`config.mk`:
```
export PLATFORM = ihp-sg13g2
export DESIGN_NAME = regfile_scan_reader_flat
export DESIGN_NICKNAME = d
export VERILOG_FILES = /design/src/rtl/regfile_pkg.sv /design/src/rtl/regfile_scan_reader_if.sv /design/src/rtl/RiseDetect.sv /design/src/rtl/regfile_scan_reader.sv /design/src/flat_wrapper.sv
export SDC_FILE = /design/constraint.sdc
export NUM_CORES = 1
export LEC_CHECK = 0
export BUFFER_PORTS_ARGS = -buffer_cell sg13g2_buf_2
export CAP_MARGIN = 10
export CORE_ASPECT_RATIO = 1.25
export CORE_MARGIN = 20
export CORE_UTILIZATION = 53
export CTS_BUF_LIST = sg13g2_buf_16
export DETAILED_ROUTE_END_ITERATION = 10
export PLACE_DENSITY_LB_ADDON = 0.12
export SLEW_MARGIN = 20
export SYNTH_ARGS = -nofsm -noshare
export SYNTH_HDL_FRONTEND = slang
export SYNTH_SLANG_ARGS = --single-unit
export TNS_END_PERCENT = 10
```
`constraint.sdc`:
```
create_clock -name Clk -period 2.7 [get_ports Clk]
set_clock_uncertainty 0.05 [all_clocks]
set_input_delay 0.135 -clock Clk [delete_from_list [all_inputs] [get_ports Clk]]
set_output_delay 0.135 -clock Clk [all_outputs]
set_load 0.01 [all_outputs]
```
`src/rtl/regfile_pkg.sv`:
```
// Shared types and constants for the register-file scan reader.
package regfile_pkg;

  localparam int unsigned DEF_N    = 4;
  localparam int unsigned DEF_REGS = 4;

  // Index width for a register count; a single register still gets one bit.
  function automatic int unsigned idx_w(input int unsigned regs);
    return (regs > 1) ? $clog2(regs) : 1;
  endfunction

  localparam int unsigned IDX_W = idx_w(DEF_REGS);

  typedef enum logic [2:0] {
    IDLE,
    ISSUE,
    CAPTURE,
    HOLD,
    DONE
  } state_t;

endpackage

```
`src/rtl/regfile_scan_reader_if.sv`:
```
// Read port between the scan reader (master) and the register file (slave).
interface regfile_scan_reader_if
  import regfile_pkg::*;
#(
  parameter int unsigned N    = DEF_N,
  parameter int unsigned REGS = DEF_REGS
);

  localparam int unsigned IW = idx_w(REGS);

  logic          oRdEn;
  logic [IW-1:0] oRdIndex;
  logic [N-1:0]  iRdData;

  modport master (
    output oRdEn,
    output oRdIndex,
    input  iRdData
  );

  modport slave (
    input  oRdEn,
    input  oRdIndex,
    output iRdData
  );

endinterface

```
`src/rtl/RiseDetect.sv`:
```
// One-cycle rising-edge pulse. The "was low" history resets to 0, so a level
// already high when reset releases must drop to 0 before it can fire.
module RiseDetect (
  input  logic clk,
  input  logic rst_n,
  input  logic d,
  output logic pulse_c
);

  logic was_low;

  // Remember whether the input was low on the previous cycle.
  always_ff @(posedge clk or negedge rst_n) begin
    if (!rst_n) begin
      was_low <= 1'b0;
    end else begin
      was_low <= ~d;
    end
  end

  assign pulse_c = d & was_low;

endmodule

```
`src/rtl/regfile_scan_reader.sv`:
```
// Sweeps a register file index by index, holding each read value for DWELL
// cycles and reporting the sum of each completed sweep.
module regfile_scan_reader
  import regfile_pkg::*;
#(
  parameter int unsigned N     = DEF_N,
  parameter int unsigned REGS  = DEF_REGS,
  parameter int unsigned DWELL = 10_000_000
) (
  input  logic                       Clk,
  input  logic                       Reset_n,
  input  logic                       iStart,
  input  logic                       iCont,
  regfile_scan_reader_if.master      rf,
  output logic [N-1:0]               oValue,
  output logic [idx_w(REGS)-1:0]     oValueIndex,
  output logic                       oValid,
  output logic                       oBusy,
  output logic                       oDone,
  output logic [N+idx_w(REGS)-1:0]   oSum
);

  localparam int unsigned IW = idx_w(REGS);
  localparam int unsigned SW = N + IW;
  localparam int unsigned CW = (DWELL > 1) ? $clog2(DWELL) : 1;

  state_t        state, state_next;
  logic [IW-1:0] idx, idx_next;
  logic [SW-1:0] acc, acc_next;
  logic [CW-1:0] cnt, cnt_next;
  logic [N-1:0]  value_next;
  logic [IW-1:0] value_idx_next;
  logic          valid_next;
  logic [SW-1:0] sum_next;
  logic          rd_en_next;
  logic [IW-1:0] rd_index_next;
  logic          busy_next;
  logic          done_next;
  logic          start_c;

  RiseDetect u_start_edge (
    .clk     (Clk),
    .rst_n   (Reset_n),
    .d       (iStart),
    .pulse_c (start_c)
  );

  // State and registered outputs; outputs are derived from the next state so
  // they line up with the state they describe.
  always_ff @(posedge Clk or negedge Reset_n) begin
    if (!Reset_n) begin
      state       <= IDLE;
      idx         <= '0;
      acc         <= '0;
      cnt         <= '0;
      oValue      <= '0;
      oValueIndex <= '0;
      oValid      <= 1'b0;
      oSum        <= '0;
      rf.oRdEn    <= 1'b0;
      rf.oRdIndex <= '0;
      oBusy       <= 1'b0;
      oDone       <= 1'b0;
    end else begin
      state       <= state_next;
      idx         <= idx_next;
      acc         <= acc_next;
      cnt         <= cnt_next;
      oValue      <= value_next;
      oValueIndex <= value_idx_next;
      oValid      <= valid_next;
      oSum        <= sum_next;
      rf.oRdEn    <= rd_en_next;
      rf.oRdIndex <= rd_index_next;
      oBusy       <= busy_next;
      oDone       <= done_next;
    end
  end

  // Sweep sequencing: issue read, capture data, dwell, then advance or finish.
  always_comb begin
    state_next     = state;
    idx_next       = idx;
    acc_next       = acc;
    cnt_next       = cnt;
    value_next     = oValue;
    value_idx_next = oValueIndex;
    valid_next     = oValid;
    sum_next       = oSum;

    unique case (state)
      IDLE: begin
        if (start_c) begin
          idx_next   = '0;
          acc_next   = '0;
          state_next = ISSUE;
        end
      end
      ISSUE: begin
        state_next = CAPTURE;
      end
      CAPTURE: begin
        value_next     = rf.iRdData;
        value_idx_next = idx;
        valid_next     = 1'b1;
        acc_next       = acc + SW'(rf.iRdData);
        cnt_next       = CW'(DWELL - 1);
        state_next     = HOLD;
      end
      HOLD: begin
        if (cnt != '0) begin
          cnt_next = cnt - CW'(1);
        end else if (idx != IW'(REGS - 1)) begin
          idx_next   = idx + IW'(1);
          state_next = ISSUE;
        end else begin
          // The final term was already folded in during CAPTURE.
          sum_next   = acc;
          state_next = DONE;
        end
      end
      DONE: begin
        if (iCont) begin
          idx_next   = '0;
          acc_next   = '0;
          state_next = ISSUE;
        end else begin
          state_next = IDLE;
        end
      end
      default: begin
        state_next = IDLE;
      end
    endcase

    rd_en_next    = (state_next == ISSUE);
    rd_index_next = rd_en_next ? idx_next : '0;
    busy_next     = (state_next != IDLE);
    done_next     = (state_next == DONE);
  end

endmodule

```
`src/flat_wrapper.sv`:
```
// flat-port wrapper written by rule: the top's interface ports become plain ports
module regfile_scan_reader_flat import regfile_pkg::*;
#(
  parameter int unsigned N     = DEF_N,
  parameter int unsigned REGS  = DEF_REGS,
  parameter int unsigned DWELL = 10_000_000
)
  (Clk, Reset_n, iStart, iCont, oValue, oValueIndex, oValid, oBusy, oDone, oSum, rf_oRdEn, rf_oRdIndex, rf_iRdData);
  regfile_scan_reader_if #(.N(N), .REGS(REGS)) rf_i ();
  input  logic Clk;
  input  logic Reset_n;
  input  logic iStart;
  input  logic iCont;
  output logic [N-1:0] oValue;
  output logic [idx_w(REGS)-1:0] oValueIndex;
  output logic oValid;
  output logic oBusy;
  output logic oDone;
  output logic [N+idx_w(REGS)-1:0] oSum;
  output wire logic [$bits(rf_i.oRdEn)-1:0] rf_oRdEn;
  output wire logic [$bits(rf_i.oRdIndex)-1:0] rf_oRdIndex;
  input wire logic [$bits(rf_i.iRdData)-1:0] rf_iRdData;
  assign rf_oRdEn = rf_i.oRdEn;
  assign rf_oRdIndex = rf_i.oRdIndex;
  assign rf_i.iRdData = rf_iRdData;
  regfile_scan_reader #(.N(N), .REGS(REGS), .DWELL(DWELL)) u_core (.Clk(Clk), .Reset_n(Reset_n), .iStart(iStart), .iCont(iCont), .rf(rf_i), .oValue(oValue), .oValueIndex(oValueIndex), .oValid(oValid), .oBusy(oBusy), .oDone(oDone), .oSum(oSum));
endmodule
```
Yosys cells after proc, flatten, opt, wreduce, memory -nomap -nowiden
Cells that the tools add are included.

Flip-flop bits (word level): 54. Output and inout port bits: 18. Bits of input ports: 8. Logic and storage cells: 54.

Bitwise logic cells: 4. Muxes and demuxes: 16. $add $sub $neg: 3. Reduce and logical (&&, ||, !) cells: 8. Equal/unequal tests: 10.

Operators by type and width (number): $pmux W24 S2 (1); $mux W24 (1); $reduce_bool A24 Y1 (1); $sub A24 B1 Y24 const B (1); $pmux W6 S3 (1); $pmux W3 S5 (1); $mux W6 (2); $mux W2 (5); $mux W3 (3); $add A6 B4 Y6 (1); $eq A3 B1 Y1 const B (2); $eq A3 B2 Y1 const B (2); $eq A3 B3 Y1 const B (2); $pmux W2 S3 (1); $reduce_and A3 Y1 (2); $reduce_bool A3 Y1 (2); $ne A2 B1 Y1 const B (2); $ne A2 B2 Y1 const B (2); $logic_not A3 Y1 (1); $not A1 Y1 (3); $add A2 B1 Y2 const B (1); $reduce_and A2 Y1 (1); $reduce_bool A2 Y1 (1); $and A1 B1 Y1 (1); $mux W1 (1).

Depth between registers and ports, before layout
Gate-level depths: netlist of the first run.

Word-level depth: 6. Mapped depth: 8. Depth with buffers taken out: 6.

By module
A second synthesis of the first run with hierarchy kept.

Cell total of the unflattened synthesis: 290. Area total of the unflattened synthesis: 4962.2 um^2.

Modules (own cells, without submodules): regfile_scan_reader (cells each 287, area each 4898.7 um^2, instances 1, sequential area each 2547.4 um^2); RiseDetect (cells each 3, area each 63.5 um^2, instances 1, sequential area each 49.0 um^2).

Worst setup path before layout of the first run
OpenSTA, ideal clock, no wires.

Path type: reg2reg. Start: reg u_core.cnt[10]. End: reg u_core.cnt[10]. Library setup time: 0.127 ns. Data arrival time: 1.285 ns. Path buffers: 2. Cell stages (with the launch flop): 9. Setup slack: 1.238 ns. Period minus slack after synthesis: 1.462 ns. Data required time: 2.523 ns. Cell sequence: dfrbpq_1 nor4_1 nand3b_1 buf_2 nor4_2 nand2b_2 buf_4 o21ai_1 o21ai_1.

Longest elaborated chain between the ends: 3. Elaborated cells on any way between the ends: 6. Classes of those cells: add/sub: 1; eq/ne: 1; mux: 2; reduce/logical: 2.

Ends and longest elaborated chain: start: declaration (RTL line regfile_scan_reader.sv:30) `logic [CW-1:0] cnt, cnt_next;`; start signal: assignment (RTL line regfile_scan_reader.sv:68) `cnt <= cnt_next;`; $sub A24 B1 Y24 or $reduce_bool A24 Y1 (tied branches) (RTL line regfile_scan_reader.sv:112, regfile_scan_reader.sv:111); $mux W24 or $ne A2 B1 Y1 (tied branches); $pmux W24 S2 or $reduce_and A2 Y1 (tied branches).

Several ways; a longest one is shown, not always the timed one. The select of a mux whose other input is x is not followed. A chain may end at the register's enable or synchronous reset.

Worst setup path after layout of the first run
Ends and elaborated chain as after synthesis.

==> impl_results.md, run 1 <==
- R2R cell count: 7
- Top Layer Used: Metal4
- PostCTS Resize Cnt: 0
- RSZ-0062 raised after global routing: false
- Post-synthesis compound-gate area fraction: between 10% and 20%
- Syn Nets: about 280
- GRT Overall Usage: under 10%
- Xor/xnor share of the synthesized area: ~1.5%
- Hold endpoint: u_core.u_start_edge.was_low$_DFF_PN0_
- Layout cell share with drive strength beyond 1: between 10% and 20%
- First-pass GRT wire length: approximately 12 mm
- Clock latency on the worst-skew pair: between 150 and 200 ps
- DRT Metal2 WL: 4.30 mm
- Row Count: 27
- Simple-gate share of the synthesized area: between 10% and 20%
- Hold-fix buffers, CTS: 0
- Yosys reg bits: 53
- Starting Density: 55.0%
- Largest family of logic cells by synthesized area: simple AND/OR/NAND/NOR gates
- Maximum number of pins on one net before global-route repair: 9
- Min-Delay Path Class: input port to register
- Via count: between 2k and 2.5k
- Antenna viol nets, final: 0
- PnR worst setup slack: about 700 ps
- Ant diodes: 0
- Final core utilization: a little over three fifths
- Clk sinks: 53
- Worst flop-to-flop path endpoint: u_core.cnt[10]$_DFFE_PN0P_
- Hold Crit Depth: 2
- Worst-path fanout max: 8
- Metal3 WL: 3.03 mm
- FF-to-FF setup slack: between 600 and 700 ps
- Status: complete, no violations
- Pwr per Cell Area: approximately 470 nW/um^2
- Num tapcells: 0
- Actual slew at the worst max-slew pin: between 300 and 400 ps
- Buffers on Ports: 25
- Die Area: about 18000 sq um
- Yosys warning total: 1
- Startpoint Class: register
- Mapped Area: 4710 sq um
- VDD IR-drop max: 5.06 mV
- Max clock buf depth: 2
- GR Overflow Total: 0
- Metal4 Wirelength: just over 100 um
- Worst setup EP type: register
- Final wirelength: roughly 7.4 mm
- Fmax: about 500 MHz
- Hold_sp: iStart
- Non-filler cells, final: around 310
- Detailed-route DRC error count: 0
- Root Buffer Master: buf_16
- Relative slew slack: a little under nine tenths
- CTS tree: done
- Sequential share of the synthesized area: a little under three fifths
- Final Cycle Share: around three quarters
- Initial antenna violation count: 0
- Final setup fails: 0
- Syn avg cell area: around 18 sq um
- Register Area: roughly 2600 sq um
- RR Startpoint: u_core.cnt[10]$_DFFE_PN0P_
- NumNets Final: ~320
- Max cap viols: 0
- Synth Flop Type: dfrbpq_1
- DR WL/cell: 23.8 um
- Crit Path Category: register to register
- Critical Path RT: between 2000 and 3000 ps
- Max-slew violations: 0
- Arr. time, crit path: 1980 ps
- Core area: ~8600 sq um
- Placed cell count: 300
- Vias in the first global route: between 2k and 2.5k
- Num ports: 26
- # Post-CTS Setup Buffers: 0
- Mux share of post-synthesis cell area: ~4.6%
- CTS Buf Count: 9
- First-pass iteration count of the detailed router: 4
- DP HPWL: between 5 and 6 mm
- Clock slew at reported path FFs: about 20 ps
- GPL Wtd Cong: 0.484
- Worst Setup Slack post-DPL: 733 ps
- Vias per cell: approximately 6.4
- Fin Setup TNS: 0 ps
- Layout Area Growth over Synthesis: 14.6%
- Vert. Die Dim: roughly 150 um
- Syn Inst Count: around 270
- Max-fanout violation count: 0
- Die width: 124 um
- Final min period: between 2000 and 2500 ps
- Area of the multi-input gates: 1970 sq um
- CTS H-tree depth: 3
- Worst hold margin: 48.2 ps
- Distinct cells, synth: 31
- Hold Vio Cnt, Final: 0
- Initial DRC Count: around 130
- FILL cells: ~450
- Pleak: around 230 nW
==> critical path: stages, from the launching register on <==
cell,delay [ps]
dfrbpq_1,230
nor4_1,260
nand3b_1,340
nor4_2,350
nand2b_2,250
buf_1,190
o21ai_1,90
o21ai_1,100
==> worst max path at each step <==
stage                               start                         end  slack (ps)  cells past startpoint
2_1_floorplan  u_core.cnt[10]$_DFFE_PN0P_  u_core.cnt[10]$_DFFE_PN0P_        1240                      8
3_3_place_gp   u_core.cnt[10]$_DFFE_PN0P_   u_core.cnt[8]$_DFFE_PN0P_         820                      7
3_5_place_dp   u_core.cnt[10]$_DFFE_PN0P_  u_core.cnt[10]$_DFFE_PN0P_         730                      7
4_1_cts        u_core.cnt[10]$_DFFE_PN0P_  u_core.cnt[10]$_DFFE_PN0P_         720                      7
5_1_grt        u_core.cnt[10]$_DFFE_PN0P_  u_core.cnt[10]$_DFFE_PN0P_         560                      7
6_report       u_core.cnt[10]$_DFFE_PN0P_  u_core.cnt[10]$_DFFE_PN0P_         700                      7
==> cell type report <==
| cell class | instances | area share, % |
|---|---|---|
| multi-input combinational | 193 | 36.4 |
| clock inverter | 3 | 0.302 |
| sequential | 53 | 48.1 |
| timing repair buffer | 42 | 6.48 |
| inverter | 12 | 1.21 |
| clock buffer | 9 | 7.56 |
==> where the power goes <==
| part | internal, mW | switching (mW) |
|---|---|---|
| clock network | 0.487 | 0.215 |
| logic | 0.201 | 0.246 |
| registers | 1.28 | 0.0931 |
==> registers in the layout, summed over array words and instances, names as in the netlist, 2 cells and up <==
name                flops
u_core.idx              2
u_core.rf.oRdIndex      2
u_core.oSum             6
u_core.oValue           4
u_core.state            2
u_core.oValueIndex      2
u_core.acc              6
u_core.cnt             24
==> kinds of logic after synthesis <==
group | Yosys count
and+or+nand+nor | 99
muxes | 12
AOI/OAI and AO/OA | 77
buffers and inverters | 22
xor gates and xnor gates | 5
DFF | 53
==> per-layer routing <==
layer,up-vias,track usage (%)
Metal1,1074,-
Metal2,901,16.1
Metal3,29,8.44
Metal4,0,0
Metal5,-,0
==> layout by cell type, fill, tap and decap left out <==
cell type,instances
a21o_1,17
xor2_1,1
nand2_1,21
buf_1,17
a21oi_2,1
buf_16,9
dfrbpq_1,53
nand2b_2,1
nor2_2,1
nor2_1,19
nor2b_1,3
nand3_1,6
o21ai_1,41
nand2b_1,7
a22oi_1,4
or4_1,1
and3_1,1
nor3_1,15
a221oi_1,1
buf_2,25
mux2_1,12
nand3b_1,6
nor4_2,1
xnor2_1,4
a21oi_1,13
or2_1,4
or3_1,1
nor4_1,5
inv_1,15
nor3_2,1
and2_1,6
==> cells in the mapped netlist, types with 3 or more instances <==
master / instances / share of area [%]
nor2b_1: 3 / 0.58
nand3_1: 6 / 1.2
nor3_1: 15 / 2.9
a21o_1: 17 / 4.6
dfrbpq_1: 53 / 55
buf_1: 6 / 0.92
mux2_1: 12 / 4.6
nand2b_1: 7 / 1.3
o21ai_1: 41 / 7.9
and2_1: 6 / 1.2
xnor2_1: 4 / 1.2
nand3b_1: 6 / 1.6
or2_1: 4 / 0.77
a22oi_1: 4 / 0.92
a21oi_1: 13 / 2.5
nor2_1: 19 / 2.9
buf_2: 3 / 0.58
nor4_1: 5 / 1.2
inv_1: 12 / 1.4
nand2_1: 21 / 3.2
==> metrics by stage <==
step / instance area (sq um) / power [mW]
after detailed placement: 4980 / 1.83
after global routing: 5400 / 2.64
after CTS: 5400 / 2.54
final: 5400 / 2.53
after global placement: 4980 / 1.82
after floorplan: 4710 / 1.69
(Power assumes the default switching activity.)
==> run 2: changes to the inputs <==
--- a/config.mk
+++ b/config.mk
@@ -5,6 +5,7 @@
 export SDC_FILE = /design/constraint.sdc
 export NUM_CORES = 1
 export LEC_CHECK = 0
+export ABC_AREA = 1
 export BUFFER_PORTS_ARGS = -buffer_cell sg13g2_buf_2
 export CAP_MARGIN = 10
 export CORE_ASPECT_RATIO = 1.25
==> constraint.sdc (replaced) <==
create_clock -name Clk -period 2 [get_ports Clk]
set_clock_uncertainty 0.05 [all_clocks]
set_input_delay 0.1 -clock Clk [delete_from_list [all_inputs] [get_ports Clk]]
set_output_delay 0.1 -clock Clk [all_outputs]
set_load 0.01 [all_outputs]
==> impl_results.md, run 2 <==
- Antenna viol nets, final: 0 (unchanged)
- Die Area: 18400 sq um (+2.0%)
- Initial DRC Count: 105 (-16%)
- Pleak: 224 nW (-1.6%)
- Clk sinks: 53 (unchanged)
- Clock slew at reported path FFs: 20 ps (about the same)
- RR Startpoint: u_core.cnt[1]$_DFFE_PN0P_
- Detailed-route DRC error count: 0 (unchanged)
- GPL Wtd Cong: 0.493 (+1.9%)
- Relative slew slack: 84.2% (-1.6 points)
- Worst Setup Slack post-DPL: 77.2 ps (-655 ps)
- First-pass GRT wire length: 12.2 mm (-0.47%)
- Layout cell share with drive strength beyond 1: 14.2% (+1.7 points)
- Root Buffer Master: buf_16
- Vias in the first global route: 2077 (+2.1%)
- First-pass iteration count of the detailed router: 4 (unchanged)
- Vias per cell: 5.58 (-13%)
- DP HPWL: 5.70 mm (+0.25%)
- Max reg flops: 24 (unchanged)
- Commonest cells after routing, fill and taps aside: nand2_1, dfrbpq_1, inv_1, buf_2
- GRT Overall Usage: 5.85% (-0.049 points)
- CTS tree: done
- Status: complete, no violations
- Initial antenna violation count: 0 (unchanged)
- Top area cells in the synthesized netlist: dfrbpq_1, nand2_1, inv_1
- Synth top area share: 53.6% (-1.5 points)
- Maximum number of pins on one net before global-route repair: 9 (unchanged)
- Largest regs: u_core.cnt: 24 flops, u_core.acc: 6 flops, u_core.oSum: 6 flops
- Final wirelength: 7.69 mm (+3.6%)
- Worst-path fanout max: 7 (-1)
- Starting Density: 55.9% (+0.93 points)
- Layout Area Growth over Synthesis: 16.9%
- Clock latency on the worst-skew pair: 160 ps (about the same)
- Synth top cells by count: nand2_1, dfrbpq_1, inv_1
- Mapped Area: 4850 sq um (+2.8%)
- Syn Nets: 328 (+19%)
- Buffers on Ports: 25 (unchanged)
- Crit Path Category: register to register
- Synth Flop Type: dfrbpq_1
- Core area: 8670 sq um (+1.1%)
- Num tapcells: 0 (unchanged)
- Fmax: 549 MHz (+10%)
- Syn avg cell area: 15.1 sq um (-14%)
- NumNets Final: 388 (+22%)
- Syn Inst Count: 320 (+19%)
- Synth area leader: dfrbpq_1
- Final min period: 1820 ps (-181 ps)
- Pwr per Cell Area: 607 nW/um^2 (+30%)
- Most common cell after layout, fill and taps aside: nand2_1
- DR WL/cell: 20.2 um (-15%)
- Startpoint Class: register
- Die width: 126 um (+0.96%)
- Top-count cell post-synth: nand2_1
- Via count: 2125 (+6.0%)
- Yosys warning total: 1 (unchanged)
- Max clock buf depth: 2 (unchanged)
- Min-Delay Path Class: input port to async pin
- CTS Buf Count: 9 (unchanged)
- Yosys reg bits: 53 (unchanged)
- GR Overflow Total: 0 (unchanged)
- Row Count: 27 (unchanged)
- Vert. Die Dim: 147 um (+1.0%)
- CTS H-tree depth: 3 (unchanged)
- PnR worst setup slack: 180 ps (-519 ps)
- Sequential share of the synthesized area: 53.6% (-1.5 points)
- CP Launch Point: u_core.cnt[1]$_DFFE_PN0P_
- Arr. time, crit path: 1810 ps (-170 ps)
- Worst hold margin: 97.8 ps (+49.6 ps)
- Most flops, register: u_core.cnt
- FILL cells: 443 (-2.2%)
- Critical Path RT: 1990 ps (-680 ps)
- VDD IR-drop max: 4.36 mV (-14%)
- Max-slew violations: 0 (unchanged)
- Num ports: 26 (unchanged)
- Max-fanout violation count: 0 (unchanged)
- Distinct cells, synth: 27 (-13%)
- Max cap viols: 0 (unchanged)
- Worst setup EP type: register
- Final setup fails: 0 (unchanged)
- Power consumption: 3.44 mW (+36%)
- Ant diodes: 0 (unchanged)
- Final Cycle Share: 91.0% (+17 points)
- Actual slew at the worst max-slew pin: 395 ps (+39.5 ps)
- Hold Vio Cnt, Final: 0 (unchanged)
[run 2: final cells by class]
cell class	count	area [sq um]	area share, %
Multi-Input combinational cell	222	1920	33.8
Clock buffer	9	408	7.21
Clock inverter	3	16.3	0.288
Sequential cell	53	2600	45.9
Inverter	39	225	3.97
Timing Repair Buffer	55	501	8.84
[run 2: layer usage]
layer	track usage, %	up-vias	wire length, um
Metal1	-	1174	-
Metal2	15.2	910	4400
Metal3	9.00	39	3130
Metal4	0	2	159
Metal5	0	-	5
[run 2: cells by family after synthesis]
group                  count (synthesis)  share of synthesized area [%]
AND/OR/NAND/NOR                      177                           29.7
buffers and inverters                 45                           6.89
XOR/XNOR                               8                           2.40
multiplexers                           2                          0.749
AO/OA/AOI/OAI                         35                           6.74
flip-flops                            53                           53.6
[run 2: through the flow]
| step | cells | utilization (%) | instance area (sq um) | TNS, ps |
|---|---|---|---|---|
| floorplan | 320 | - | 4850 | 0 |
| finish | 381 | 65.3 | 5660 | 0 |
| global placement | 364 | 59.4 | 5150 | 0 |
| global route | 381 | 65.3 | 5660 | -123 |
| CTS | 377 | 64.5 | 5590 | 0 |
| detailed placement | 364 | 59.4 | 5150 | 0 |
[run 2: worst paths after layout]
check / endpoint / slack, ps / cells after the start
worst max-delay path: u_core.oSum[1]$_DFFE_PN0P_ / 180 / 14
worst min-delay path: u_core.oSum[2]$_DFFE_PN0P_ / 100 / 1
worst max register to register: u_core.oSum[1]$_DFFE_PN0P_ / 180 / 14
worst min register to register: u_core.oValid$_DFFE_PN0P_ / 230 / 1
max in group asynchronous: u_core.rf.oRdEn$_DFF_PN0_ / 1260 / 3
min in group Clk: u_core.oValue[3]$_DFFE_PN0P_ / 100 / 3
[run 2: worst max-delay path, stage by stage (launching register included)]
cell and delay, ps:
dfrbpq_1 210, nor2_2 90, nand4_1 130, nor3_2 100, nand4_1 150, nor3_2 130, nand3_1 140, nor3_2 110
nand3_1 120, buf_4 120, nor2_2 60, nand3_1 80, buf_4 120, nand2_1 40, nand2_1 50
[run 2: power breakdown]
group	internal [mW]	switching [mW]
registers	1.77	0.124
clock network	0.658	0.302
logic	0.244	0.337
[run 2: repair_timing]
action	in CTS	in global routing
hold buffers	1	0
endpoints found under the setup margin	0	31
setup buffers	0	4
endpoints found under the hold margin	1	0
gates resized for setup	0	5
==> run 3: changes to the inputs <==
--- a/config.mk
+++ b/config.mk
@@ -13,6 +13,7 @@
 export CORE_UTILIZATION = 53
 export CTS_BUF_LIST = sg13g2_buf_16
 export DETAILED_ROUTE_END_ITERATION = 10
+export MAX_ROUTING_LAYER = Metal4
 export PLACE_DENSITY_LB_ADDON = 0.12
 export SLEW_MARGIN = 20
 export SYNTH_ARGS = -nofsm -noshare
==> impl_results.md, run 3 (same netlist as run 2, synthesis figures left out) <==
- Vias per cell: 5.57 (-0.19%)
- Layout Area Growth over Synthesis: 16.9% (unchanged)
- Worst-path fanout max: 7 (unchanged)
- Metal3 GRT Util: 8.98% (-0.019 points)
- DRT Metal2 WL: 4.39 mm (-0.20%)
- Commonest cells after routing, fill and taps aside: nand2_1, dfrbpq_1, inv_1, buf_2
- Max clock buf depth: 2 (unchanged)
- Fmax: 551 MHz (+0.28%)
- Most flops, register: u_core.cnt
- Die width: 126 um (unchanged)
- Buffers on Ports: 25 (unchanged)
- Vias in the first global route: 2082 (+0.24%)
- NumNets Final: 388 (unchanged)
- DP HPWL: 5.70 mm (unchanged)
- Core area: 8670 sq um (unchanged)
- Initial DRC Count: 123 (+17%)
- Initial antenna violation count: 0 (unchanged)
- Row Count: 27 (unchanged)
- Vert. Die Dim: 147 um (unchanged)
- Num tapcells: 0 (unchanged)
- FILL cells: 443 (unchanged)
- GR Overflow Total: 0 (unchanged)
- GRT Overall Usage: 8.16% (+2.3 points)
- Largest regs: u_core.cnt: 24 flops, u_core.acc: 6 flops, u_core.oSum: 6 flops
- Starting Density: 55.9% (unchanged)
- VDD IR-drop max: 4.36 mV (about the same)
- Clock slew at reported path FFs: 20 ps (about the same)
- Maximum number of pins on one net before global-route repair: 9 (unchanged)
- Root Buffer Master: buf_16
- Die Area: 18400 sq um (unchanged)
- Status: complete, no violations
- Final Cycle Share: 90.8% (-0.25 points)
- First-pass GRT wire length: 12.2 mm (+0.24%)
- Metal4 Wirelength: 120 um (-25%)
- Max reg flops: 24 (unchanged)
- Via count: 2121 (-0.19%)
- Metal3 WL: 3.16 mm (+1.1%)
- Metal4 Track Usage GR: 0% (unchanged)
- Final setup fails: 0 (unchanged)
- Layout cell share with drive strength beyond 1: 14.2% (unchanged)
- Max-fanout violation count: 0 (unchanged)
- Worst Setup Slack post-DPL: 77.2 ps (unchanged)
- Clk sinks: 53 (unchanged)
- Most common cell after layout, fill and taps aside: nand2_1
- Final min period: 1820 ps (-5.03 ps)
- PnR worst setup slack: 185 ps (+5.03 ps)
- Placed cell count: 364 (unchanged)
- Startpoint Class: register
- Ant diodes: 0 (unchanged)
- CTS Buf Count: 9 (unchanged)
- Min-Delay Path Class: input port to async pin
- Arr. time, crit path: 1810 ps (about the same)
- Crit Path Category: register to register
- Actual slew at the worst max-slew pin: 382 ps (-12.6 ps)
- Antenna viol nets, final: 0 (unchanged)
- Pwr per Cell Area: 608 nW/um^2 (+0.10%)
- DR WL/cell: 20.1 um (-0.26%)
- Clock latency on the worst-skew pair: 160 ps (about the same)
- Worst hold margin: 96.9 ps (-0.871 ps)
- Worst setup EP type: register
- Num ports: 26 (unchanged)
- Pleak: 224 nW (unchanged)
- Non-filler cells, final: 381 (unchanged)
- Relative slew slack: 84.7% (+0.50 points)
- GPL Wtd Cong: 0.608 (+23%)
- Detailed-route DRC error count: 0 (unchanged)
- Area of the multi-input gates: 1920 sq um (unchanged)
- Max cap viols: 0 (unchanged)
- CTS H-tree depth: 3 (unchanged)
- Hold Vio Cnt, Final: 0 (unchanged)
- Critical Path RT: 1990 ps (about the same)
- Max-slew violations: 0 (unchanged)
- Global Route Metal2 Usage: 15.2% (+0.076 points)
- Final wirelength: 7.67 mm (-0.26%)
- GR peak layer: Metal2
- Register Area: 2600 sq um (unchanged)
- CTS tree: done
- First-pass iteration count of the detailed router: 4 (unchanged)
## run 3: what timing repair did
| action | 4_1_cts | 5_1_grt |
|---|---|---|
| hold buffers | 1 | 0 |
| gates resized for setup | 0 | 5 |
| setup buffers | 0 | 4 |
| hold endpoints to repair | 1 | 0 |
| endpoints found under the setup margin | 0 | 31 |
## run 3: cell type report
| type | instances | share of cell area [%] |
|---|---|---|
| repair buffers | 55 | 8.84 |
| clock inverters | 3 | 0.288 |
| flip-flops and latches | 53 | 45.9 |
| multi-input cells | 222 | 33.8 |
| clock buffers | 9 | 7.21 |
| inverters | 39 | 3.97 |
## run 3: report_power, final
| part | internal (mW) | switching [mW] |
|---|---|---|
| Sequential | 1.77 | 0.124 |
| Clock | 0.658 | 0.303 |
| Combinational | 0.244 | 0.340 |
## run 3: worst max-delay path, stage by stage (launching register included)
cell and delay, ps:
dfrbpq_1 200, nor2_2 90, nand4_1 130, nor3_2 110
nand4_1 150, nor3_2 130, nand3_1 140, nor3_2 110
nand3_1 120, buf_4 120, nor2_2 60, nand3_1 80
buf_4 120, nand2_1 40, nand2_1 50
## run 3: per-layer routing
layer   vias to the layer above  part of all wire (%)
Metal4                        0                   1.6
Metal5                        -                     0
Metal2                      912                    57
Metal1                     1175                     -
Metal3                       34                    41
## run 3: final timing paths
check                      slack [ps]  cells after the start                 startpoint                            to
max                               180                     14  u_core.cnt[1]$_DFFE_PN0P_    u_core.oSum[1]$_DFFE_PN0P_
min                               100                      1                    Reset_n    u_core.oSum[2]$_DFFE_PN0P_
max reg2reg                       180                     14  u_core.cnt[1]$_DFFE_PN0P_    u_core.oSum[1]$_DFFE_PN0P_
min reg2reg                       230                      1  u_core.oValid$_DFFE_PN0P_     u_core.oValid$_DFFE_PN0P_
max in group asynchronous        1260                      3                    Reset_n    u_core.cnt[18]$_DFFE_PN0P_
min in group Clk                  100                      3              rf_iRdData[3]  u_core.oValue[3]$_DFFE_PN0P_
## run 3: stage by stage
stage / power [mW] / util [%] / setup TNS (ps) / area [sq um]
finish: 3.44 / 65.3 / 0 / 5660
global route: 3.60 / 65.3 / -125 / 5660
CTS: 3.46 / 64.5 / 0 / 5590
detailed placement: 2.49 / 59.4 / 0 / 5150
global placement: 2.47 / 59.4 / 0 / 5150
floorplan: 2.29 / - / 0 / 4850
